This run uses the IHP SG13G2 PDK with a modified .lib file. The gates' delay, capacitance and power values were changed, so the results differ from those of the original IHP SG13G2. The other PDK files (.lef, .gds, wire RC) are unchanged.

[src/rtl/magnitude_stats_tracker_if.sv]
// Sample/statistics bundle between the magnitude stage, the tracker and the status/output mux.
// The master drives samples and control; the slave (the tracker) returns the statistics.
interface magnitude_stats_tracker_if #(
    parameter int WIDTH = 8
) ();
    logic             mag_valid;
    logic [WIDTH-1:0] mag_in;
    logic [WIDTH-1:0] thr_in;
    logic             clr;
    logic [WIDTH-1:0] avg_out;
    logic             avg_valid;
    logic [WIDTH-1:0] peak_out;
    logic             above;
    logic             cross_pulse;
    logic [7:0]       event_cnt;

    modport master (
        output mag_valid, mag_in, thr_in, clr,
        input  avg_out, avg_valid, peak_out, above, cross_pulse, event_cnt
    );

    modport slave (
        input  mag_valid, mag_in, thr_in, clr,
        output avg_out, avg_valid, peak_out, above, cross_pulse, event_cnt
    );
endinterface

[src/rtl/magnitude_stats_tracker.sv]
// Moving average, peak hold and hysteretic threshold detector over magnitude samples.
// Statistics advance only on accepted samples (mag_valid & ~clr); clr and rst_n wipe all history.
//
// state | meaning
// BELOW | waiting for a sample at or above thr_in
// ABOVE | detected; leaves only on a sample below thr_in - HYST
module magnitude_stats_tracker #(
    parameter int WIDTH    = 8,
    parameter int AVG_LOG2 = 3,
    parameter int HYST     = 4
) (
    input logic                  clk,
    input logic                  rst_n,
    magnitude_stats_tracker_if.slave bus
);
    localparam int DEPTH  = 1 << AVG_LOG2;
    localparam int SUM_W  = WIDTH + AVG_LOG2;
    localparam int FILL_W = AVG_LOG2 + 1;

    typedef enum logic {BELOW = 1'b0, ABOVE = 1'b1} state_t;

    state_t               state, state_next;
    logic                 cross_set;
    logic                 accept;
    logic [WIDTH-1:0]     lo;

    logic [WIDTH-1:0]     sample_mem [DEPTH];
    logic [AVG_LOG2-1:0]  wr_ptr;
    logic [FILL_W-1:0]    fill_cnt;
    logic [FILL_W-1:0]    fill_next;
    logic [SUM_W-1:0]     sum;
    logic [SUM_W-1:0]     sum_next;

    logic [WIDTH-1:0]     avg_reg;
    logic                 avg_valid_reg;
    logic [WIDTH-1:0]     peak_reg;
    logic                 cross_reg;
    logic [7:0]           event_reg;

    assign accept = bus.mag_valid & ~bus.clr;
    assign lo     = (bus.thr_in > WIDTH'(HYST)) ? bus.thr_in - WIDTH'(HYST) : '0;

    // The evicted slot is zero until the window has filled once, so the sum never overflows.
    assign sum_next  = sum - SUM_W'(sample_mem[wr_ptr]) + SUM_W'(bus.mag_in);
    assign fill_next = (fill_cnt == FILL_W'(DEPTH)) ? fill_cnt : fill_cnt + 1'b1;

    always_comb begin
        state_next = state;
        cross_set  = 1'b0;
        if (accept) begin
            case (state)
                BELOW: begin
                    if (bus.mag_in >= bus.thr_in) begin
                        state_next = ABOVE;
                        cross_set  = 1'b1;
                    end
                end
                ABOVE: begin
                    if (bus.mag_in < lo) begin
                        state_next = BELOW;
                    end
                end
                default: state_next = BELOW;
            endcase
        end
    end

    always_ff @(posedge clk or negedge rst_n) begin
        if (!rst_n) begin
            state <= BELOW;
        end else if (bus.clr) begin
            state <= BELOW;
        end else begin
            state <= state_next;
        end
    end

    always_ff @(posedge clk or negedge rst_n) begin
        if (!rst_n) begin
            for (int i = 0; i < DEPTH; i++) sample_mem[i] <= '0;
            wr_ptr        <= '0;
            fill_cnt      <= '0;
            sum           <= '0;
            avg_reg       <= '0;
            avg_valid_reg <= 1'b0;
            peak_reg      <= '0;
            cross_reg     <= 1'b0;
            event_reg     <= '0;
        end else if (bus.clr) begin
            for (int i = 0; i < DEPTH; i++) sample_mem[i] <= '0;
            wr_ptr        <= '0;
            fill_cnt      <= '0;
            sum           <= '0;
            avg_reg       <= '0;
            avg_valid_reg <= 1'b0;
            peak_reg      <= '0;
            cross_reg     <= 1'b0;
            event_reg     <= '0;
        end else begin
            cross_reg <= cross_set;
            if (accept) begin
                sample_mem[wr_ptr] <= bus.mag_in;
                wr_ptr             <= wr_ptr + 1'b1;
                fill_cnt           <= fill_next;
                sum                <= sum_next;
                avg_reg            <= sum_next[SUM_W-1:AVG_LOG2];
                avg_valid_reg      <= (fill_next == FILL_W'(DEPTH));
                if (bus.mag_in > peak_reg) begin
                    peak_reg <= bus.mag_in;
                end
                if (cross_set && (event_reg != 8'hFF)) begin
                    event_reg <= event_reg + 8'd1;
                end
            end
        end
    end

    assign bus.avg_out     = avg_reg;
    assign bus.avg_valid   = avg_valid_reg;
    assign bus.peak_out    = peak_reg;
    assign bus.above       = (state == ABOVE);
    assign bus.cross_pulse = cross_reg;
    assign bus.event_cnt   = event_reg;
endmodule
[src/flat_wrapper.sv]
// flat-port wrapper written by rule: the top's interface ports become plain ports
module magnitude_stats_tracker_flat 
#(
    parameter int WIDTH    = 8,
    parameter int AVG_LOG2 = 3,
    parameter int HYST     = 4
)
  (clk, rst_n, bus_mag_valid, bus_mag_in, bus_thr_in, bus_clr, bus_avg_out, bus_avg_valid, bus_peak_out, bus_above, bus_cross_pulse, bus_event_cnt);
  magnitude_stats_tracker_if #(.WIDTH(WIDTH)) bus_i ();
  input logic clk;
  input logic rst_n;
  input wire logic [$bits(bus_i.mag_valid)-1:0] bus_mag_valid;
  input wire logic [$bits(bus_i.mag_in)-1:0] bus_mag_in;
  input wire logic [$bits(bus_i.thr_in)-1:0] bus_thr_in;
  input wire logic [$bits(bus_i.clr)-1:0] bus_clr;
  output wire logic [$bits(bus_i.avg_out)-1:0] bus_avg_out;
  output wire logic [$bits(bus_i.avg_valid)-1:0] bus_avg_valid;
  output wire logic [$bits(bus_i.peak_out)-1:0] bus_peak_out;
  output wire logic [$bits(bus_i.above)-1:0] bus_above;
  output wire logic [$bits(bus_i.cross_pulse)-1:0] bus_cross_pulse;
  output wire logic [$bits(bus_i.event_cnt)-1:0] bus_event_cnt;
  assign bus_i.mag_valid = bus_mag_valid;
  assign bus_i.mag_in = bus_mag_in;
  assign bus_i.thr_in = bus_thr_in;
  assign bus_i.clr = bus_clr;
  assign bus_avg_out = bus_i.avg_out;
  assign bus_avg_valid = bus_i.avg_valid;
  assign bus_peak_out = bus_i.peak_out;
  assign bus_above = bus_i.above;
  assign bus_cross_pulse = bus_i.cross_pulse;
  assign bus_event_cnt = bus_i.event_cnt;
  magnitude_stats_tracker #(.WIDTH(WIDTH), .AVG_LOG2(AVG_LOG2), .HYST(HYST)) u_core (.clk(clk), .rst_n(rst_n), .bus(bus_i));
endmodule
[config.mk]
export PLATFORM = ihp-sg13g2
export DESIGN_NAME = magnitude_stats_tracker_flat
export DESIGN_NICKNAME = d
export VERILOG_FILES = /design/src/rtl/magnitude_stats_tracker_if.sv /design/src/rtl/magnitude_stats_tracker.sv /design/src/flat_wrapper.sv
export SDC_FILE = /design/constraint.sdc
export NUM_CORES = 1
export LEC_CHECK = 0
export BUFFER_PORTS_ARGS = -buffer_cell sg13g2_buf_4
export CORE_MARGIN = 25
export CORE_UTILIZATION = 50
export CTS_CLUSTER_DIAMETER = 80
export CTS_CLUSTER_SIZE = 8
export DETAILED_ROUTE_END_ITERATION = 10
export LIB_FILES = /design/modified/sg13g2_stdcell_typ_1p20V_25C.lib
export PLACE_DENSITY = 0.72
export SKIP_CTS_REPAIR_TIMING = 1
export SLEW_MARGIN = 25
export SYNTH_ARGS = -nofsm -noshare
export SYNTH_HDL_FRONTEND = slang
export SYNTH_SLANG_ARGS = --single-unit
export TNS_END_PERCENT = 10
[constraint.sdc]
create_clock -name clk -period 2.6 [get_ports clk]
set_clock_uncertainty 0.1 [all_clocks]
set_input_delay 0.26 -clock clk [delete_from_list [all_inputs] [get_ports clk]]
set_output_delay 0.26 -clock clk [all_outputs]
set_load 0.03 [all_outputs]
[ihp-sg13g2_excerpts/config.mk]
# From ihp-sg13g2/config.mk (excerpt)
# A value set with ?= is a default, which the design's own settings replace.
export DONT_USE_CELLS += \
sg13g2_lgcp_1 \
sg13g2_sighold \
sg13g2_slgcp_1 \
sg13g2_dfrbp_2
export MIN_ROUTING_LAYER    ?= Metal2
export MAX_ROUTING_LAYER    ?= Metal5
[ihp-sg13g2_excerpts/tech.lef]
# From ihp-sg13g2/lef/sg13g2_tech.lef (excerpt)
LAYER Metal2
  TYPE ROUTING ;
  DIRECTION VERTICAL ;
  PITCH 0.48 ;
  WIDTH 0.20 ;
END Metal2
LAYER Metal3
  TYPE ROUTING ;
  DIRECTION HORIZONTAL ;
  PITCH 0.42 ;
  WIDTH 0.20 ;
END Metal3
LAYER Metal4
  TYPE ROUTING ;
  DIRECTION VERTICAL ;
  PITCH 0.48 ;
  WIDTH 0.20 ;
END Metal4
LAYER Metal5
  TYPE ROUTING ;
  DIRECTION HORIZONTAL ;
  PITCH 0.42 ;
  WIDTH 0.20 ;
END Metal5
# From ihp-sg13g2/lef/sg13g2_stdcell.lef (excerpt)
SITE CoreSite
  CLASS CORE ;
  SIZE 0.48 BY 3.78 ;
END CoreSite
[ihp-sg13g2_excerpts/setRC.tcl]
# From ihp-sg13g2/setRC.tcl (excerpt)
# kohm/um and pF/um, for estimates until the routed wires are extracted.
set_layer_rc -layer Metal2 -resistance 2.53519E-03 -capacitance 1.69121E-04
set_layer_rc -layer Metal3 -resistance 1.54329E-03 -capacitance 1.82832E-04
set_layer_rc -layer Metal4 -resistance 6.31424E-04 -capacitance 1.66454E-04
set_layer_rc -layer Metal5 -resistance 6.84051E-04 -capacitance 8.57431E-05
set_wire_rc -signal -resistance 2.07259E-03 -capacitance 1.73072E-04
set_wire_rc -clock -resistance 2.48603E-03 -capacitance 1.44812E-04
[ihp-sg13g2_excerpts/modified/cells.lib]
/* modified .lib (not the original values) */
/* Excerpt of the modified library that the flow read. Cells: for some kinds of gate, the type with
   the most total area after synthesis of run 1. Some cells of the worst setup path after synthesis
   of run 1 are included. Some of that path's arcs have their delay table, with only the index
   points near the path's slews and loads. Of an arc's conditions, only those that set its delay on
   the path are kept. The other tables are samples, cut to their first index points. Other cells,
   attributes and tables are omitted. */
/* /design/modified/sg13g2_stdcell_typ_1p20V_25C.lib (modified) */
library (sg13g2_stdcell_typ_1p20V_25C) {
  delay_model : table_lookup;
  capacitive_load_unit (1,pf);
  leakage_power_unit : "1pW";
  time_unit : "1ns";
  voltage_unit : "1V";
  input_threshold_pct_fall : 50;
  input_threshold_pct_rise : 50;
  nom_voltage : 1.2;
  output_threshold_pct_fall : 50;
  output_threshold_pct_rise : 50;
  slew_lower_threshold_pct_fall : 20;
  slew_lower_threshold_pct_rise : 20;
  slew_upper_threshold_pct_fall : 80;
  slew_upper_threshold_pct_rise : 80;
  power_lut_template (POWER_7x7ds1) {
    variable_1 : input_transition_time;
    variable_2 : total_output_net_capacitance;
  }
  lu_table_template (TIMING_DELAY_7x7ds1) {
    variable_1 : input_net_transition;
    variable_2 : total_output_net_capacitance;
  }
  power_lut_template (passive_POWER_7x1ds1) {
    variable_1 : input_transition_time;
  }
  cell (sg13g2_a21oi_1) {
    area : 9.072;
    cell_leakage_power : 100.74;
    pin (Y) {
      direction : "output";
      function : "!((A1*A2)+B1)";
      internal_power () {
        related_pin : "B1";
        rise_power (POWER_7x7ds1) {
          index_1 ("0.0186, 0.0966, 0.174");
          index_2 ("0.001, 0.0234");
          values ( \
            "0.00341741, 0.00409925", \
            "0.00332683, 0.00372002", \
            "0.0035615, 0.00360336" \
          );
        }
      }
    }
    pin (A1) {
      direction : "input";
      capacitance : 0.00367698;
    }
    pin (A2) {
      direction : "input";
      capacitance : 0.00372038;
    }
    pin (B1) {
      direction : "input";
      capacitance : 0.00351151;
    }
  }
  cell (sg13g2_a221oi_1) {
    area : 14.5152;
    pin (Y) {
      direction : "output";
      function : "!((A1*A2)+(B1*B2)+C1)";
      timing () {
        related_pin : "A1";
        timing_sense : negative_unate;
        timing_type : combinational;
        when : "(A2 * B1 * !B2 * !C1)";
        cell_rise (TIMING_DELAY_7x7ds1) {
          index_1 ("0.0186, 0.0966");
          index_2 ("0.001, 0.0234");
          values ( \
            "0.085432, 0.24588", \
            "0.10811, 0.27024" \
          );
        }
      }
    }
    pin (A1) {
      direction : "input";
      capacitance : 0.00361919;
    }
    pin (A2) {
      direction : "input";
      capacitance : 0.00366301;
    }
    pin (B1) {
      direction : "input";
      capacitance : 0.00356793;
    }
    pin (B2) {
      direction : "input";
      capacitance : 0.00368512;
    }
    pin (C1) {
      direction : "input";
      capacitance : 0.0034842;
    }
  }
  cell (sg13g2_and2_1) {
    area : 9.072;
    cell_leakage_power : 163.756;
    pin (X) {
      direction : "output";
      function : "(A*B)";
    }
    pin (A) {
      direction : "input";
      capacitance : 0.00277139;
    }
    pin (B) {
      direction : "input";
      capacitance : 0.00276437;
    }
  }
  cell (sg13g2_and2_2) {
    area : 10.8864;
    pin (X) {
      direction : "output";
      function : "(A*B)";
      timing () {
        related_pin : "B";
        timing_sense : positive_unate;
        timing_type : combinational;
        cell_rise (TIMING_DELAY_7x7ds1) {
          index_1 ("0.174, 0.3294");
          index_2 ("0.001, 0.0468");
          values ( \
            "0.170637, 0.265388", \
            "0.21432, 0.313426" \
          );
        }
      }
    }
    pin (A) {
      direction : "input";
      capacitance : 0.00276712;
    }
    pin (B) {
      direction : "input";
      capacitance : 0.00278301;
    }
  }
  cell (sg13g2_buf_1) {
    area : 7.2576;
    cell_leakage_power : 134.587;
    pin (X) {
      direction : "output";
      function : "A";
    }
    pin (A) {
      direction : "input";
      capacitance : 0.00269343;
    }
  }
  cell (sg13g2_buf_16) {
    area : 45.36;
    pin (X) {
      direction : "output";
      function : "A";
      timing () {
        related_pin : "A";
        timing_sense : positive_unate;
        timing_type : combinational;
        cell_rise (TIMING_DELAY_7x7ds1) {
          index_1 ("0.0186, 0.0966, 0.174");
          index_2 ("0.001, 0.3744");
          values ( \
            "0.0660441, 0.153332", \
            "0.11046, 0.199156", \
            "0.139271, 0.230345" \
          );
        }
      }
    }
    pin (A) {
      direction : "input";
      capacitance : 0.0202894;
    }
  }
  cell (sg13g2_dfrbpq_1) {
    area : 48.9888;
    cell_leakage_power : 428.833;
    pin (Q) {
      direction : "output";
      function : "IQ";
      timing () {
        related_pin : "CLK";
        timing_sense : non_unate;
        timing_type : rising_edge;
        cell_rise (TIMING_DELAY_7x7ds1) {
          index_1 ("0.0186, 0.0966");
          index_2 ("0.001, 0.0234");
          values ( \
            "0.193827, 0.274729", \
            "0.240415, 0.32203" \
          );
        }
      }
    }
    pin (CLK) {
      direction : "input";
      capacitance : 0.00360058;
      internal_power () {
        rise_power (passive_POWER_7x1ds1) {
          index_1 ("0.0186, 0.0966");
          values ( \
            "0.00927931, 0.00895482" \
          );
        }
      }
    }
    pin (D) {
      direction : "input";
      capacitance : 0.00184551;
    }
    pin (RESET_B) {
      direction : "input";
      capacitance : 0.00661266;
    }
    ff (IQ,IQN) {
      clear : "RESET_B'";
      clocked_on : "CLK";
      next_state : "D";
    }
  }
  cell (sg13g2_inv_1) {
    area : 5.4432;
    cell_leakage_power : 45.9923;
    pin (Y) {
      direction : "output";
      function : "!(A)";
      timing () {
        related_pin : "A";
        timing_sense : negative_unate;
        timing_type : combinational;
        cell_rise (TIMING_DELAY_7x7ds1) {
          index_1 ("0.0186, 0.0966");
          index_2 ("0.001, 0.0234");
          values ( \
            "0.0217986, 0.0899907", \
            "0.0422234, 0.135022" \
          );
        }
      }
    }
    pin (A) {
      direction : "input";
      capacitance : 0.0041578;
    }
  }
  cell (sg13g2_mux2_1) {
    area : 18.144;
    cell_leakage_power : 246.339;
    pin (X) {
      direction : "output";
      function : "(!S*A0)+(S*A1)";
      timing () {
        related_pin : "A0";
        timing_sense : positive_unate;
        timing_type : combinational;
        cell_fall (TIMING_DELAY_7x7ds1) {
          index_1 ("0.0186, 0.0966");
          index_2 ("0.001, 0.0234, 0.039");
          values ( \
            "0.115651, 0.204223, 0.248821", \
            "0.153252, 0.243122, 0.287942" \
          );
        }
      }
    }
    pin (A0) {
      direction : "input";
      capacitance : 0.00308641;
    }
    pin (A1) {
      direction : "input";
      capacitance : 0.00320192;
    }
    pin (S) {
      direction : "input";
      capacitance : 0.00560584;
    }
  }
  cell (sg13g2_nand2_1) {
    area : 7.2576;
    cell_leakage_power : 82.0581;
    pin (Y) {
      direction : "output";
      function : "!(A*B)";
      internal_power () {
        related_pin : "B";
        rise_power (POWER_7x7ds1) {
          index_1 ("0.0186, 0.0966");
          index_2 ("0.001, 0.0234");
          values ( \
            "0.00304986, 0.00328054", \
            "0.00281134, 0.0030677" \
          );
        }
      }
    }
    pin (A) {
      direction : "input";
      capacitance : 0.00274163;
    }
    pin (B) {
      direction : "input";
      capacitance : 0.00282921;
    }
  }
  cell (sg13g2_nand4_1) {
    area : 10.8864;
    pin (Y) {
      direction : "output";
      function : "!(A*B*C*D)";
      timing () {
        related_pin : "B";
        timing_sense : negative_unate;
        timing_type : combinational;
        cell_rise (TIMING_DELAY_7x7ds1) {
          index_1 ("0.0186, 0.0966");
          index_2 ("0.001, 0.0234, 0.039");
          values ( \
            "0.0249947, 0.0757254, 0.11038", \
            "0.0479096, 0.110538, 0.146053" \
          );
        }
      }
    }
    pin (A) {
      direction : "input";
      capacitance : 0.00272748;
    }
    pin (B) {
      direction : "input";
      capacitance : 0.00285982;
    }
    pin (C) {
      direction : "input";
      capacitance : 0.00287762;
    }
    pin (D) {
      direction : "input";
      capacitance : 0.00284937;
    }
  }
  cell (sg13g2_nor2_1) {
    area : 7.2576;
    cell_leakage_power : 58.8757;
    pin (Y) {
      direction : "output";
      function : "!(A+B)";
      timing () {
        related_pin : "A";
        timing_sense : negative_unate;
        timing_type : combinational;
        cell_rise (TIMING_DELAY_7x7ds1) {
          index_1 ("0.0186, 0.0966");
          index_2 ("0.001, 0.0234");
          values ( \
            "0.0444648, 0.183292", \
            "0.0695472, 0.216282" \
          );
        }
      }
    }
    pin (A) {
      direction : "input";
      capacitance : 0.00425695;
    }
    pin (B) {
      direction : "input";
      capacitance : 0.00408668;
    }
  }
  cell (sg13g2_o21ai_1) {
    area : 9.072;
    cell_leakage_power : 132.972;
    pin (Y) {
      direction : "output";
      function : "!((A1+A2)*B1)";
      timing () {
        related_pin : "A1";
        timing_sense : negative_unate;
        timing_type : combinational;
        cell_fall (TIMING_DELAY_7x7ds1) {
          index_1 ("0.0186, 0.0966");
          index_2 ("0.001, 0.0234, 0.039");
          values ( \
            "0.0468061, 0.142798, 0.208157", \
            "0.0739443, 0.178321, 0.244152" \
          );
        }
      }
    }
    pin (A1) {
      direction : "input";
      capacitance : 0.00438302;
    }
    pin (A2) {
      direction : "input";
      capacitance : 0.00434278;
    }
    pin (B1) {
      direction : "input";
      capacitance : 0.00417252;
    }
  }
  cell (sg13g2_or2_1) {
    area : 9.072;
    cell_leakage_power : 145.917;
    pin (X) {
      direction : "output";
      function : "(A+B)";
      timing () {
        related_pin : "A";
        timing_sense : positive_unate;
        timing_type : combinational;
        cell_rise (TIMING_DELAY_7x7ds1) {
          index_1 ("0.0186, 0.0966, 0.174");
          index_2 ("0.001, 0.0234");
          values ( \
            "0.0597487, 0.129681", \
            "0.0991422, 0.16963", \
            "0.124547, 0.195956" \
          );
        }
      }
    }
    pin (A) {
      direction : "input";
      capacitance : 0.00288844;
    }
    pin (B) {
      direction : "input";
      capacitance : 0.00268763;
    }
  }
  cell (sg13g2_xnor2_1) {
    area : 14.5152;
    cell_leakage_power : 151.918;
    pin (Y) {
      direction : "output";
      function : "!(A^B)";
      timing () {
        related_pin : "A";
        timing_sense : non_unate;
        timing_type : combinational;
        cell_rise (TIMING_DELAY_7x7ds1) {
          index_1 ("0.174, 0.3294");
          index_2 ("0.001, 0.0234, 0.039");
          values ( \
            "0.142628, 0.354768, 0.485918", \
            "0.175507, 0.425537, 0.565111" \
          );
        }
      }
    }
    pin (A) {
      direction : "input";
      capacitance : 0.00826403;
    }
    pin (B) {
      direction : "input";
      capacitance : 0.00747982;
    }
  }
}
Results with the modified .lib:
# ---- After elaboration in Yosys (flattened, before gate mapping)
# Cells that the tools add are included.
dict set report totals {
  ff_bits 109
  latch_bits 0
  ramBits 0
  mem_bits_ro 0
  in_bits 20
  memories 0
}
dict set report op_classes {
  addsub 6
  multipliers 0
  div 0
  magnitude_cmp 6
  n_eq_ne 3
  shifts 0
  muxes 34
  bitwise 4
  n_reduce_logical 7
}
# op n
set ops {}
lappend ops {{64-bit 2-to-1 mux} 2}
lappend ops {{8-bit 2-to-1 mux} 12}
lappend ops {{64-bit bitwise mux} 1}
lappend ops {{8-bit binary-select mux with 3-bit select} 1}
lappend ops {{8-bit demux with 3-bit select} 1}
lappend ops {{11-bit 2-to-1 mux} 2}
lappend ops {{4-bit 2-to-1 mux} 3}
lappend ops {{11-bit by 8-bit adder with 11-bit output} 1}
lappend ops {{11-bit by 8-bit subtractor with 11-bit output} 1}
lappend ops {{1-bit 2-to-1 mux} 9}
lappend ops {{8-bit by 1-bit adder with 8-bit output (second input constant)} 1}
lappend ops {{4-bit equality test (second input constant)} 2}
lappend ops {{8-bit >= comparator} 1}
lappend ops {{8-bit by 3-bit greater-than comparator with 1-bit output (second input constant)} 1}
lappend ops {{8-bit greater-than comparator} 1}
lappend ops {{8-bit < comparator} 1}
lappend ops {{8-bit != test (second input constant)} 1}
lappend ops {{8-bit by 3-bit subtractor with 8-bit output (second input constant)} 1}
lappend ops {{3-bit 2-to-1 mux} 2}
lappend ops {{2-bit nonzero test} 3}
lappend ops {{4-bit by 1-bit adder with 4-bit output (second input constant)} 1}
lappend ops {{4-bit >= comparator (second input constant)} 1}
lappend ops {{4-bit by 1-bit < comparator with 1-bit output (second input constant)} 1}
lappend ops {{3-bit NOT with 4-bit output} 1}
lappend ops {{6 further kinds} 9}

# ---- Longest topological paths before layout
# Gate-level depths: netlist of run 1.
dict set report depth {
  ltp_word 8
  mapped_depth 17
  ltp_nobuf 13
}

# ---- Worst setup path after synthesis of run 1
# Ideal clock, no wire load.
dict set report synth_path {
  path_type {flip-flop to flip-flop}
  startpoint {register u_core.wr_ptr[0]}
  endpoint {register u_core.avg_reg[5] (netlist: u_core.bus.avg_out[5])}
  setup_time_ns 0.149
  arrival_time_ns 2.429
  t_required_ns 2.351
  path_slack_ns -0.078
  stages_incl_launch_ff 16
  path_cell_list {dfrbpq_1 buf_16 buf_16 mux2_1 mux2_1 a221oi_1 xnor2_1 a21o_1 a22oi_1 a21o_1 nand4_1 nand3_1 a221oi_1 and2_2 o21ai_1 mux2_1}
}
dict set report synth_between {
  elab_chain_len 8
}
# item line
set synth_lines {}
lappend synth_lines {{start: declaration} magnitude_stats_tracker.sv:28} ;# logic [AVG_LOG2-1:0] wr_ptr;
lappend synth_lines {{start signal: assignment} magnitude_stats_tracker.sv:103} ;# wr_ptr <= wr_ptr + 1'b1;
lappend synth_lines {{3-bit NOT with 4-bit output (implied by the code)} magnitude_stats_tracker.sv:44} ;# assign sum_next = sum - SUM_W'(sample_mem[wr_ptr]) + SUM_W'(bus.mag_in);
lappend synth_lines {{8-bit binary-select mux with 3-bit select} magnitude_stats_tracker.sv:44}
lappend synth_lines {{8-bit 2-to-1 mux (implied by the code) (2 in a row)} magnitude_stats_tracker.sv:44}
lappend synth_lines {{11-bit by 8-bit subtractor with 11-bit output} magnitude_stats_tracker.sv:44}
lappend synth_lines {{11-bit by 8-bit adder with 11-bit output} magnitude_stats_tracker.sv:44}
lappend synth_lines {{8-bit 2-to-1 mux} magnitude_stats_tracker.sv:101} ;# if (accept) begin
lappend synth_lines {{8-bit 2-to-1 mux} magnitude_stats_tracker.sv:89} ;# end else if (bus.clr) begin
lappend synth_lines {{end signal: assignment} magnitude_stats_tracker.sv:106} ;# avg_reg <= sum_next[SUM_W-1:AVG_LOG2];
lappend synth_lines {{end: declaration} magnitude_stats_tracker.sv:34} ;# logic [WIDTH-1:0] avg_reg;
# Every way passes these cells. The select of a mux whose other input is x is not followed.
# A chain may end at the register's enable or synchronous reset.

# ---- Worst setup path in the final report of run 1
# Same ends and word-level chain as after synthesis.

# ---- The excerpt's cells in the synthesized netlist of run 1
# cell n area_um2
set synth_cells_by_type {}
lappend synth_cells_by_type {dfrbpq_1 101 4947.9}
lappend synth_cells_by_type {nand2_1 168 1219.3}
lappend synth_cells_by_type {a21oi_1 99 898.1}
lappend synth_cells_by_type {nor2_1 66 479.0}
lappend synth_cells_by_type {xnor2_1 29 420.9}
lappend synth_cells_by_type {o21ai_1 41 372.0}
lappend synth_cells_by_type {buf_1 49 355.6}
lappend synth_cells_by_type {mux2_1 19 344.7}
lappend synth_cells_by_type {inv_1 29 157.9}
lappend synth_cells_by_type {a221oi_1 8 116.1}
lappend synth_cells_by_type {or2_1 12 108.9}
lappend synth_cells_by_type {buf_16 2 90.7}
lappend synth_cells_by_type {and2_1 9 81.6}
lappend synth_cells_by_type {nand4_1 5 54.4}
lappend synth_cells_by_type {and2_2 1 10.9}
lappend synth_cells_by_type {{other types (17)} 118 1425.5}
lappend synth_cells_by_type {total 756 11083.6}

# ---- Cell delays on the worst setup path before layout of run 1
# Ideal clock, no wire load.
dict set report synth_launch {
  path_type {flip-flop to flip-flop}
  launch_clock_arrival_ns 0.0000
}
# cell pins edges input_slew_ns load_cap_pF arc_delay_ns t_out_ns
set synth_path_arcs {}
lappend synth_path_arcs {dfrbpq_1 {CLK -> Q} {rise -> rise} 0.0000 0.0206 0.2535 0.2535}
lappend synth_path_arcs {buf_16 {A -> X} {rise -> rise} 0.1147 0.0651 0.1325 0.3860}
lappend synth_path_arcs {buf_16 {A -> X} {rise -> rise} 0.0403 0.0406 0.0877 0.4737}
lappend synth_path_arcs {mux2_1 {S -> X} {rise -> fall} 0.0295 0.0030 0.1777 0.6514}
lappend synth_path_arcs {mux2_1 {A0 -> X} {fall -> fall} 0.0425 0.0036 0.1375 0.7888}
lappend synth_path_arcs {a221oi_1 {A2 -> Y} {fall -> rise} 0.0443 0.0163 0.2121 1.0009}
lappend synth_path_arcs {xnor2_1 {A -> Y} {rise -> rise} 0.2161 0.0227 0.3672 1.3682}
lappend synth_path_arcs {a21o_1 {B1 -> X} {rise -> rise} 0.3268 0.0039 0.1176 1.4857}
lappend synth_path_arcs {a22oi_1 {B1 -> Y} {rise -> fall} 0.0340 0.0031 0.0428 1.5285}
lappend synth_path_arcs {a21o_1 {B1 -> X} {fall -> fall} 0.0670 0.0055 0.0987 1.6272}
lappend synth_path_arcs {nand4_1 {B -> Y} {fall -> rise} 0.0288 0.0059 0.0394 1.6666}
lappend synth_path_arcs {nand3_1 {C -> Y} {rise -> fall} 0.0444 0.0097 0.0950 1.7616}
lappend synth_path_arcs {a221oi_1 {A1 -> Y} {fall -> rise} 0.0870 0.0166 0.2184 1.9800}
lappend synth_path_arcs {and2_2 {B -> X} {rise -> rise} 0.2193 0.0128 0.2080 2.1881}
lappend synth_path_arcs {o21ai_1 {A1 -> Y} {rise -> fall} 0.0584 0.0056 0.0810 2.2691}
lappend synth_path_arcs {mux2_1 {S -> X} {fall -> rise} 0.0565 0.0018 0.1598 2.4290}
dict set report synth_capture {
  arrival_time_ns 2.4290
  t_required_ns 2.3506
  path_slack_ns -0.0784
}

Results with the modified .lib:
==> results of run 1 <==
how the worst max path moves through the flow:
| stage | end | slack, ns | cells after the start | from |
|---|---|---|---|---|
| floorplan | u_core.bus.avg_out[5]$_DFFE_PN0P_ | -0.03 | 15 | u_core.wr_ptr[0]$_DFFE_PN0P_ |
| global placement | u_core.bus.avg_out[5]$_DFFE_PN0P_ | -0.08 | 14 | u_core.wr_ptr[0]$_DFFE_PN0P_ |
| detailed placement | u_core.bus.avg_out[5]$_DFFE_PN0P_ | -0.21 | 14 | u_core.wr_ptr[0]$_DFFE_PN0P_ |
| CTS | u_core.bus.avg_out[5]$_DFFE_PN0P_ | -0.24 | 14 | u_core.wr_ptr[0]$_DFFE_PN0P_ |
| global route | u_core.bus.avg_out[5]$_DFFE_PN0P_ | -0.23 | 13 | u_core.wr_ptr[0]$_DFFE_PN0P_ |
| finish | u_core.bus.avg_out[5]$_DFFE_PN0P_ | -0.10 | 14 | u_core.wr_ptr[0]$_DFFE_PN0P_ |
per-stage QoR:
| step | worst slack (ns) | setup TNS, ns | util (%) | total power, mW |
|---|---|---|---|---|
| global placement | -0.08102 | -0.1246 | 54.90 | 2.829 |
| floorplan | -0.02726 | -0.02726 | - | 2.597 |
| detailed placement | -0.2148 | -0.5015 | 54.90 | 2.855 |
| global route | -0.2263 | -0.7518 | 59.07 | 4.900 |
| finish | -0.1013 | -0.2488 | 59.07 | 4.731 |
| CTS | -0.2367 | -0.5712 | 58.60 | 4.726 |
placed cells by master (no fill, tap or decap):
cell | netlist | final
and3_2 | 1 | 1
inv_1 | 29 | 40
xnor2_1 | 29 | 29
o21ai_1 | 41 | 41
and4_1 | 1 | 1
or2_1 | 12 | 12
and2_1 | 9 | 9
nor3_2 | 0 | 1
buf_4 | 1 | 49
nand4_1 | 5 | 5
a21o_1 | 10 | 10
and2_2 | 1 | 1
nor3_1 | 13 | 12
nand2b_1 | 18 | 18
mux4_1 | 7 | 7
nor4_2 | 0 | 1
nor2b_2 | 0 | 1
dlygate4sd3_1 | 0 | 1
nand2_1 | 168 | 168
buf_2 | 6 | 8
buf_1 | 49 | 94
nor2b_1 | 12 | 11
buf_8 | 0 | 2
xor2_1 | 6 | 6
mux2_1 | 19 | 19
buf_16 | 2 | 16
nand3_1 | 13 | 13
or3_1 | 2 | 2
a21oi_1 | 99 | 99
nor2_1 | 66 | 64
dfrbpq_1 | 101 | 100
a22oi_1 | 16 | 16
nand3b_1 | 6 | 6
a221oi_1 | 8 | 8
nor4_1 | 3 | 2
and3_1 | 2 | 2
dfrbpq_2 | 0 | 1
inv_2 | 1 | 1
nor2_2 | 0 | 2
routing by layer:
| layer | wire length (µm) | part of all wire, % | up-vias |
|---|---|---|---|
| Metal3 | 9444 | 41 | 176 |
| Metal4 | 1110 | 4.9 | 8 |
| Metal1 | - | - | 2858 |
| Metal2 | 12250 | 54 | 2553 |
| Metal5 | 50 | 0.22 | - |
cell type report:
class	instances	share of cell area [%]
Clock buffer	17	5.802
Clock inverter	11	0.4636
Inverter	30	1.278
Multi-Input combinational cell	567	42.47
Sequential cell	101	38.33
Timing Repair Buffer	153	11.66
tightest hold or removal path: stages:
cell and delay (ns):
buf_4 0.12, o21ai_1 0.07, o21ai_1 0.05, nor2_1 0.03
synth_stat cells:
cell and n:
buf_4 1, or2_1 12, buf_2 6, and4_1 1
mux2_1 19, nor4_1 3, and2_2 1, nor2_1 66
nor2b_1 12, o21ai_1 41, a22oi_1 16, inv_2 1
a21oi_1 99, and2_1 9, buf_1 49, nand2b_1 18
xor2_1 6, nand2_1 168, inv_1 29, and3_2 1
mux4_1 7, or3_1 2, buf_16 2, and3_1 2
nand4_1 5, a221oi_1 8, a21o_1 10, nor3_1 13
xnor2_1 29, nand3_1 13, nand3b_1 6, dfrbpq_1 101
logic make-up (layout without fill, tap and decap cells):
family / Yosys count / after routing / share of synthesized area (%)
AND/OR/NAND/NOR: 332 / 332 / 23.90
XOR/XNOR: 35 / 35 / 4.584
flip-flops: 101 / 101 / 44.64
AO/OA/AOI/OAI: 174 / 174 / 15.22
multiplexers: 26 / 26 / 5.517
buffers and inverters: 88 / 211 / 6.139
power by group:
| part | total, mW | internal [mW] | switching, mW |
|---|---|---|---|
| clock network | 1.87 | 1.31 | 0.555 |
| registers | 1.91 | 1.85 | 0.0610 |
| logic | 0.958 | 0.485 | 0.473 |
==> results.json, run 1 <==
{
  "grt_pass1_vias": 5445,
  "crit-reg2reg-launch": "u_core.wr_ptr[0]$_DFFE_PN0P_",
  "cts_tree": "built",
  "required_ns": 2.74,
  "start_util_pct": 50.69,
  "drv_fanout": 1,
  "antenna_found_initial": 0,
  "overflow": 0,
  "crit_chain": "buf_1, mux4_1, nor2_2, nor4_2, nor2_1, o21ai_1, and4_1, o21ai_1, nand4_1, nand3_1, a221oi_1, and2_2, o21ai_1, mux2_1",
  "yosys.area.top_type": "dfrbpq_1",
  "reg2reg_slack_ns": -0.10,
  "dieArea_um2": 39560,
  "path_clk_slew_ns": 0.04,
  "synth_top_area_share_pct": 44.64,
  "io_buffers": 46,
  "critPathTopFamily": "simple AND/OR/NAND/NOR gates",
  "placed_cells": 846,
  "first_iter_violations": 380,
  "violations": "fanout limit, setup timing",
  "hold_depth": 4,
  "slew_headroom_pct": 70.87,
  "synthCells": 756,
  "regMostFlops": "u_core.sample_mem",
  "die_x_um": 198.9,
  "viasPerCell": 6.365,
  "path_class": "flop to flop",
  "drc_errors": 0,
  "worst_slew_pin_slew_ns": 0.7303,
  "stdcell_area_um2": 12910,
  "wl_per_cell_um": 26.00,
  "areaGrowthSynthToFinish_pct": 16.52,
  "ir_drop_v": 0.009547,
  "dieHeight_um": 198.9,
  "crit_slowest_cell": "dfrbpq_2",
  "grt.metal3_usage_pct": 11.53,
  "drive_gt1_share_pct": 9.556,
  "num_rows": 39,
  "gp_congestion": 0.5256,
  "clockRootBuffer": "buf_8",
  "grt_pass1_wl_mm": 36.30,
  "final_hold_viol_count": 0,
  "yosys-top-cells-area": "dfrbpq_1 (45%), nand2_1 (11%), a21oi_1 (8.1%), nor2_1 (4.3%), xnor2_1 (3.8%)",
  "post-dp-hpwl_mm": 17.73,
  "hold_slack_ns": 0.08184,
  "synth_fp_nets": 776,
  "min_period_over_period_pct": 103.9,
  "status": "complete, but fails checks",
  "grt_usage_pct": 7.866,
  "p_leak_nw": 836.0,
  "worst-path-max-fanout": 8,
  "diodes": 0,
  "core_um2": 21870,
  "wl_mm": 22.85,
  "crit_path_max_incr_delay_ns": 0.30,
  "holdCritStartpoint": "bus_mag_valid",
  "metal4_usage_pct": 0.3831,
  "seq_area_frac_synth_pct": 44.64,
  "endpoint_kind": "flop",
  "htreeDepth": 4,
  "grt_max_degree": 17,
  "ys_types": 32,
  "rr_worst_depth": 14,
  "worst_slack_ns": -0.1013,
  "rsz0062_at_grt": "true",
  "setup_viol": 4,
  "seq_area_um2": 4950,
  "syn_avg_cell_area_um2": 14.66,
  "power_density_nw_per_um2": 366.4,
  "cp-start-kind": "flop",
  "min_period_ns": 2.701,
  "fin_nets": 890,
  "placed_area_um2": 12000,
  "layoutNonFillerInstCount": 879,
  "multi_input_area_um2": 5485,
  "clkSinkCount": 101,
  "use_metal2_pct": 20.61,
  "largest_reg_flops": 64,
  "cap_viol_max_count": 0,
  "num_vias": 5595,
  "slew_violations": 0,
  "r2r_end": "u_core.bus.avg_out[5]$_DFFE_PN0P_",
  "insertion_delay_ns": 0.40,
  "antenna_left": 0,
  "whs_endpoint": "u_core.bus.avg_out[3]$_DFFE_PN0P_",
  "cpMostUsedCell": "o21ai_1",
  "fill_cells": 1155,
  "ios": 47,
  "taps": 0,
  "ys_warn_count": 1,
  "drt_first_pass_iters": 5,
  "cts_buffers": 17,
  "ys_seq_elements": 101,
  "max_freq_mhz": 370.2,
  "netlist_area_um2": 11080,
  "critPathArrivalTime_ns": 2.84,
  "cts_buffer_depth": 2,
  "hp-class": "input pin to flop",
  "crit_buf_inv": 1,
  "top_usage_layer": "Metal2"
}
Power figures use the tool's default switching activity.
==> run 2, diff against run 1 <==
--- a/config.mk
+++ b/config.mk
@@ -13,6 +13,7 @@
 export DETAILED_ROUTE_END_ITERATION = 10
 export LIB_FILES = /design/modified/sg13g2_stdcell_typ_1p20V_25C.lib
 export PLACE_DENSITY = 0.72
+export REMOVE_ABC_BUFFERS = 1
 export SKIP_CTS_REPAIR_TIMING = 1
 export SLEW_MARGIN = 25
 export SYNTH_ARGS = -nofsm -noshare
Results with the modified .lib:
==> run 2 against run 1 <==
  * Final area rose by 1.1%
  * Critical path type unchanged
  * Die area did not move
  * Global-route usage rose by 0.15 points
  * Worst setup slack got worse by 0.037 ns
  * Utilization rose by 0.66 points
  * Count of clock-buffer cells in the layout did not move
  * Worst hold slack got worse by 0.067 ns
  * Wire length rose by 1.2%
  * Register-to-register slack got worse by 0.04 ns
  * The flow still finishes with violations (fanout limit, setup timing)
==> results.json, run 2 (synthesis gave the netlist of run 1 again) <==
{
  "seq_area_um2": 4952,
  "crit_buf_inv": 1,
  "grt_max_degree": 17,
  "p_leak_nw": 819.8,
  "grt_pass1_wl_mm": 36.66,
  "cp-start-kind": "flop",
  "path_clk_slew_ns": 0.04,
  "drc_errors": 0,
  "crit_path_max_incr_delay_ns": 0.29,
  "holdCritStartpoint": "bus_mag_in[7]",
  "cp.depth": 14,
  "dieArea_um2": 39560,
  "cpMostUsedCell": "o21ai_1",
  "hold_depth": 3,
  "critPathArrivalTime_ns": 2.88,
  "path_class": "flop to flop",
  "grt_usage_pct": 8.012,
  "power.total_mw": 4.773,
  "reg2reg_slack_ns": -0.14,
  "io_buffers": 46,
  "grt_pass1_vias": 5590,
  "crit_slowest_cell": "dfrbpq_2",
  "final_hold_viol_count": 0,
  "cts_buffer_depth": 2,
  "largest_reg_flops": 64,
  "post-dp-hpwl_mm": 17.66,
  "clkSinkCount": 101,
  "pre_cts_ws_ns": -0.1653,
  "start_util_pct": 50.69,
  "status": "complete, but fails checks",
  "core_um2": 21870,
  "gp_congestion": 0.5058,
  "worst_slack_ns": -0.1382,
  "clockRootBuffer": "buf_8",
  "wl_mm": 23.12,
  "insertion_delay_ns": 0.40,
  "setup_viol": 3,
  "violations": "fanout limit, setup timing",
  "slew_violations": 0,
  "power_density_nw_per_um2": 365.5,
  "dieHeight_um": 198.9,
  "fin_nets": 898,
  "wl_per_cell_um": 26.07,
  "rr_worst_depth": 14,
  "antenna_left": 0,
  "min_period_ns": 2.738,
  "hp-class": "input pin to flop",
  "overflow": 0,
  "num_vias": 5584,
  "first_iter_violations": 312,
  "rsz0062_at_grt": "true",
  "drv_fanout": 1,
  "htreeDepth": 4,
  "critPathTopFamily": "simple AND/OR/NAND/NOR gates",
  "worst_slew_pin_slew_ns": 0.8705,
  "cts_tree": "built",
  "min_period_over_period_pct": 105.3,
  "drive_gt1_share_pct": 9.470,
  "final_cell_mix": "nand2_1 (167), buf_1 (99), dfrbpq_1 (99)",
  "startpoint": "u_core.wr_ptr[0]$_DFFE_PN0P_",
  "cap_viol_max_count": 0,
  "fill_cells": 1153,
  "taps": 0,
  "slew_headroom_pct": 65.28,
  "cts_buffers": 17,
  "ios": 47,
  "ir_drop_v": 0.01906,
  "num_rows": 39,
  "diodes": 0,
  "regMostFlops": "u_core.sample_mem",
  "die_x_um": 198.9,
  "areaGrowthSynthToFinish_pct": 17.81,
  "viasPerCell": 6.295,
  "worst-path-max-fanout": 6,
  "multi_input_area_um2": 5481,
  "endpoint_kind": "flop",
  "required_ns": 2.74,
  "mostFrequentLayoutCell": "nand2_1",
  "crit_chain": "buf_8, mux4_1, nor2_2, nor4_2, nor2_1, o21ai_1, and4_1, o21ai_1, nand4_1, nand3_1, a221oi_1, and2_2, o21ai_1, mux2_1",
  "antenna_found_initial": 0,
  "crit-reg2reg-launch": "u_core.wr_ptr[0]$_DFFE_PN0P_",
  "drt_first_pass_iters": 4,
  "max_freq_mhz": 365.2
}
[run 2: cell types whose count changed in the layout (fill, tap and decap cells not counted), sizes merged]
cell         before  now
buf             169  173
dlygate4sd3       1    5
[run 2: worst register-to-register path, stage delays in order, from the launching register on]
cell and delay [ns]:
dfrbpq_2 0.29, buf_8 0.12, mux4_1 0.25, nor2_2 0.06, nor4_2 0.23, nor2_1 0.11
o21ai_1 0.15, and4_1 0.25, o21ai_1 0.11, nand4_1 0.06, nand3_1 0.09, a221oi_1 0.27
and2_2 0.23, o21ai_1 0.08, mux2_1 0.18
[run 2: cell type report]
type	count	area share, %
Timing Repair Buffer	161	12.64
Clock inverter	11	0.4585
Multi-Input combinational cell	567	41.98
Inverter	30	1.264
Sequential cell	101	37.92
Clock buffer	17	5.739
[run 2: report_power, final]
group	switching [mW]	internal, mW
clock network	0.562	1.31
logic	0.485	0.506
registers	0.0618	1.85
total	1.11	3.66
[run 2: worst paths after layout]
kind	end
setup / recovery	u_core.bus.avg_out[5]$_DFFE_PN0P_
hold / removal	u_core.bus.peak_out[7]$_DFFE_PN0P_
setup reg to reg	u_core.bus.avg_out[5]$_DFFE_PN0P_
hold reg to reg	u_core.sample_mem[46]$_DFFE_PN0P_
max in group asynchronous	u_core.sample_mem[41]$_DFFE_PN0P_
min in group asynchronous	u_core.sample_mem[30]$_DFFE_PN0P_
[run 2: layer usage]
layer	track usage, %	up-vias	wire length, µm
Metal5	0	-	3
Metal3	12.96	164	10460
Metal1	-	2871	-
Metal2	19.66	2547	11650
Metal4	0.1577	2	1003
[run 2: per-stage QoR]
stage          hold slack (ns)  util [%]  TNS [ns]  std cells  area, µm²
2_1_floorplan           0.2041         -    -2.632        698      10570
3_3_place_gp            0.2204     55.27  -0.05386        850      12080
3_5_place_dp            0.2247     55.27   -0.4192        850      12080
4_1_cts               -0.04846     58.97   -0.5916        878      12890
5_1_grt                0.01555     59.72    -1.389        887      13060
6_report               0.01470     59.72   -0.3271        887      13060
==> run 3, diff against run 2 <==
--- a/config.mk
+++ b/config.mk
@@ -12,7 +12,7 @@
 export CTS_CLUSTER_SIZE = 8
 export DETAILED_ROUTE_END_ITERATION = 10
 export LIB_FILES = /design/modified/sg13g2_stdcell_typ_1p20V_25C.lib
-export PLACE_DENSITY = 0.72
+export PLACE_DENSITY = 0.7
 export REMOVE_ABC_BUFFERS = 1
 export SKIP_CTS_REPAIR_TIMING = 1
 export SLEW_MARGIN = 25
==> constraint.sdc (replaced) <==
create_clock -name clk -period 2.9 [get_ports clk]
set_clock_uncertainty 0.1 [all_clocks]
set_input_delay 0.29 -clock clk [delete_from_list [all_inputs] [get_ports clk]]
set_output_delay 0.29 -clock clk [all_outputs]
set_load 0.03 [all_outputs]
Results with the modified .lib:
==> run 3 against run 2 <==
  * The run ends with fanout limit unresolved
  * Die area unchanged
  * Via count is 1.6% higher
  * Clock power down 10%
  * Utilization shrank 1.4 points
  * Critical path depth grew 2
  * Sequential share of layout area grew 0.91 points
  * Combinational power fell by 16%
  * Worst hold slack better by 0.034 ns
  * Maximum frequency decreased by 1.8%
  * First-iteration DRC count up 34%
  * Power decreased by 11%
  * Sequential power decreased by 10%
  * Highest routed layer unchanged
==> results.json, run 3 (synthesis gave the netlist of run 1 again) <==
{
  "status": "complete, but fails checks",
  "violations": "fanout limit",
  "crit_path_max_incr_delay_ns": 0.29,
  "setup_viol": 0,
  "num_rows": 39,
  "wl_mm": 22.97,
  "pre_cts_ws_ns": -0.005850,
  "multi_input_area_um2": 5469,
  "taps": 0,
  "overflow": 0,
  "required_ns": 3.05,
  "final_hold_viol_count": 0,
  "insertion_delay_ns": 0.39,
  "path_class": "flop to flop",
  "wl_per_cell_um": 26.90,
  "stdcell_area_um2": 12750,
  "areaGrowthSynthToFinish_pct": 14.99,
  "min_period_ns": 2.788,
  "final_cell_mix": "nand2_1 (168), dfrbpq_1 (100), a21oi_1 (99)",
  "switching_power_mw": 0.9897,
  "crit_chain": "buf_8, buf_1, mux2_1, a22oi_1, and2_2, and3_2, a22oi_1, and4_1, o21ai_1, nand4_1, nand3_1, a221oi_1, buf_1, nand3b_1, a21oi_1, mux2_1",
  "cp-start-kind": "flop",
  "start_util_pct": 50.69,
  "hp-class": "input pin to async pin",
  "io_buffers": 46,
  "startpoint": "u_core.wr_ptr[0]$_DFFE_PN0P_",
  "cts_tree": "built",
  "seq_area_um2": 4950,
  "power_density_nw_per_um2": 331.9,
  "htreeDepth": 4,
  "antenna_left": 0,
  "swShare_pct": 23.39,
  "internal_power_mw": 3.240,
  "critPathArrivalTime_ns": 2.93,
  "min_period_over_period_pct": 96.12,
  "grt_usage_pct": 7.789,
  "crit-reg2reg-launch": "u_core.wr_ptr[0]$_DFFE_PN0P_",
  "pwr-share-clk_pct": 39.8,
  "drv_fanout": 1,
  "core_um2": 21870,
  "largest_reg_flops": 64,
  "path_clk_slew_ns": 0.04,
  "drive_gt1_share_pct": 9.602,
  "mostFrequentLayoutCell": "nand2_1",
  "die_x_um": 198.9,
  "worst_slew_pin_slew_ns": 0.8025,
  "slew_headroom_pct": 68.00,
  "worst-path-max-fanout": 6,
  "grt_pass1_vias": 5431,
  "grt_pass1_wl_mm": 35.83,
  "antenna_found_initial": 0,
  "cts_buffers": 17,
  "viasPerCell": 6.646,
  "endpoint_kind": "flop",
  "max_freq_mhz": 358.7,
  "post-dp-hpwl_mm": 17.23,
  "crit_slowest_cell": "dfrbpq_2",
  "worst_slack_ns": 0.1124,
  "gp_congestion": 0.4957,
  "regMostFlops": "u_core.sample_mem",
  "diodes": 0,
  "cap_viol_max_count": 0,
  "drc_errors": 0,
  "rr_worst_depth": 16,
  "pwr-share-comb_pct": 19.7,
  "fin_nets": 865,
  "first_iter_violations": 419,
  "slew_violations": 0,
  "drt_first_pass_iters": 5,
  "clockRootBuffer": "buf_8",
  "ir_drop_v": 0.008991,
  "fill_cells": 1159,
  "num_vias": 5676,
  "dieHeight_um": 198.9,
  "ios": 47,
  "cts_buffer_depth": 2,
  "sequentialPowerShare_pct": 40.5,
  "clkSinkCount": 101,
  "dieArea_um2": 39560,
  "p_leak_nw": 847.2,
  "grt_max_degree": 17,
  "placed_area_um2": 11790
}
-- run 3: per-stage QoR --
step / hold slack [ns] / std cells / setup TNS, ns / utilization, % / power [mW]
after floorplan: 0.2041 / 698 / -0.6768 / - / 2.259
after global placement: 0.2215 / 816 / 0 / 53.92 / 2.506
after detailed placement: 0.2256 / 816 / -0.005850 / 53.92 / 2.526
after CTS: -0.04049 / 844 / -0.05681 / 57.62 / 4.215
after global routing: 0.01955 / 854 / -0.06546 / 58.29 / 4.367
final: 0.04855 / 854 / 0 / 58.29 / 4.231
-- run 3: power by group through the flow --
stage	combinational (mW)	clock (mW)	sequential [mW]
finish	0.835	1.68	1.71
global route	0.891	1.76	1.72
CTS	0.802	1.70	1.71
detailed placement	0.796	0	1.73
global placement	0.778	0	1.73
floorplan	0.492	0	1.77
-- run 3: worst paths after layout --
kind,slack [ns],endpoint
worst max-delay path,0.11,u_core.bus.avg_out[7]$_DFFE_PN0P_
worst max register to register,0.11,u_core.bus.avg_out[7]$_DFFE_PN0P_
worst min-delay path,0.05,u_core.sample_mem[23]$_DFFE_PN0P_
min in group clk,0.05,u_core.bus.peak_out[7]$_DFFE_PN0P_
max in group asynchronous,1.66,u_core.sample_mem[41]$_DFFE_PN0P_
worst min register to register,0.24,u_core.sample_mem[37]$_DFFE_PN0P_
-- run 3: layout make-up --
type	count	share of cell area, %
Timing Repair Buffer	128	10.62
Multi-Input combinational cell	567	42.90
Inverter	30	1.295
Clock buffer	17	5.879
Clock inverter	11	0.4697
Sequential cell	101	38.83
-- run 3: critical path, delay by kind of cell, from the launching register on --
family          cells  cell delay, ns
simple gates        6            0.88
compound gates      5            0.55
mux                 2            0.43
buf+inv             3            0.39
flops               1            0.29
-- run 3: routing by layer --
| layer | part of all wire, % | wire length (µm) | GRT usage [%] | vias up |
|---|---|---|---|---|
| Metal4 | 3.5 | 810 | 0 | 6 |
| Metal5 | 0.10 | 24 | 0 | - |
| Metal1 | - | - | - | 2799 |
| Metal3 | 45 | 10410 | 12.55 | 191 |
| Metal2 | 51 | 11730 | 19.32 | 2680 |
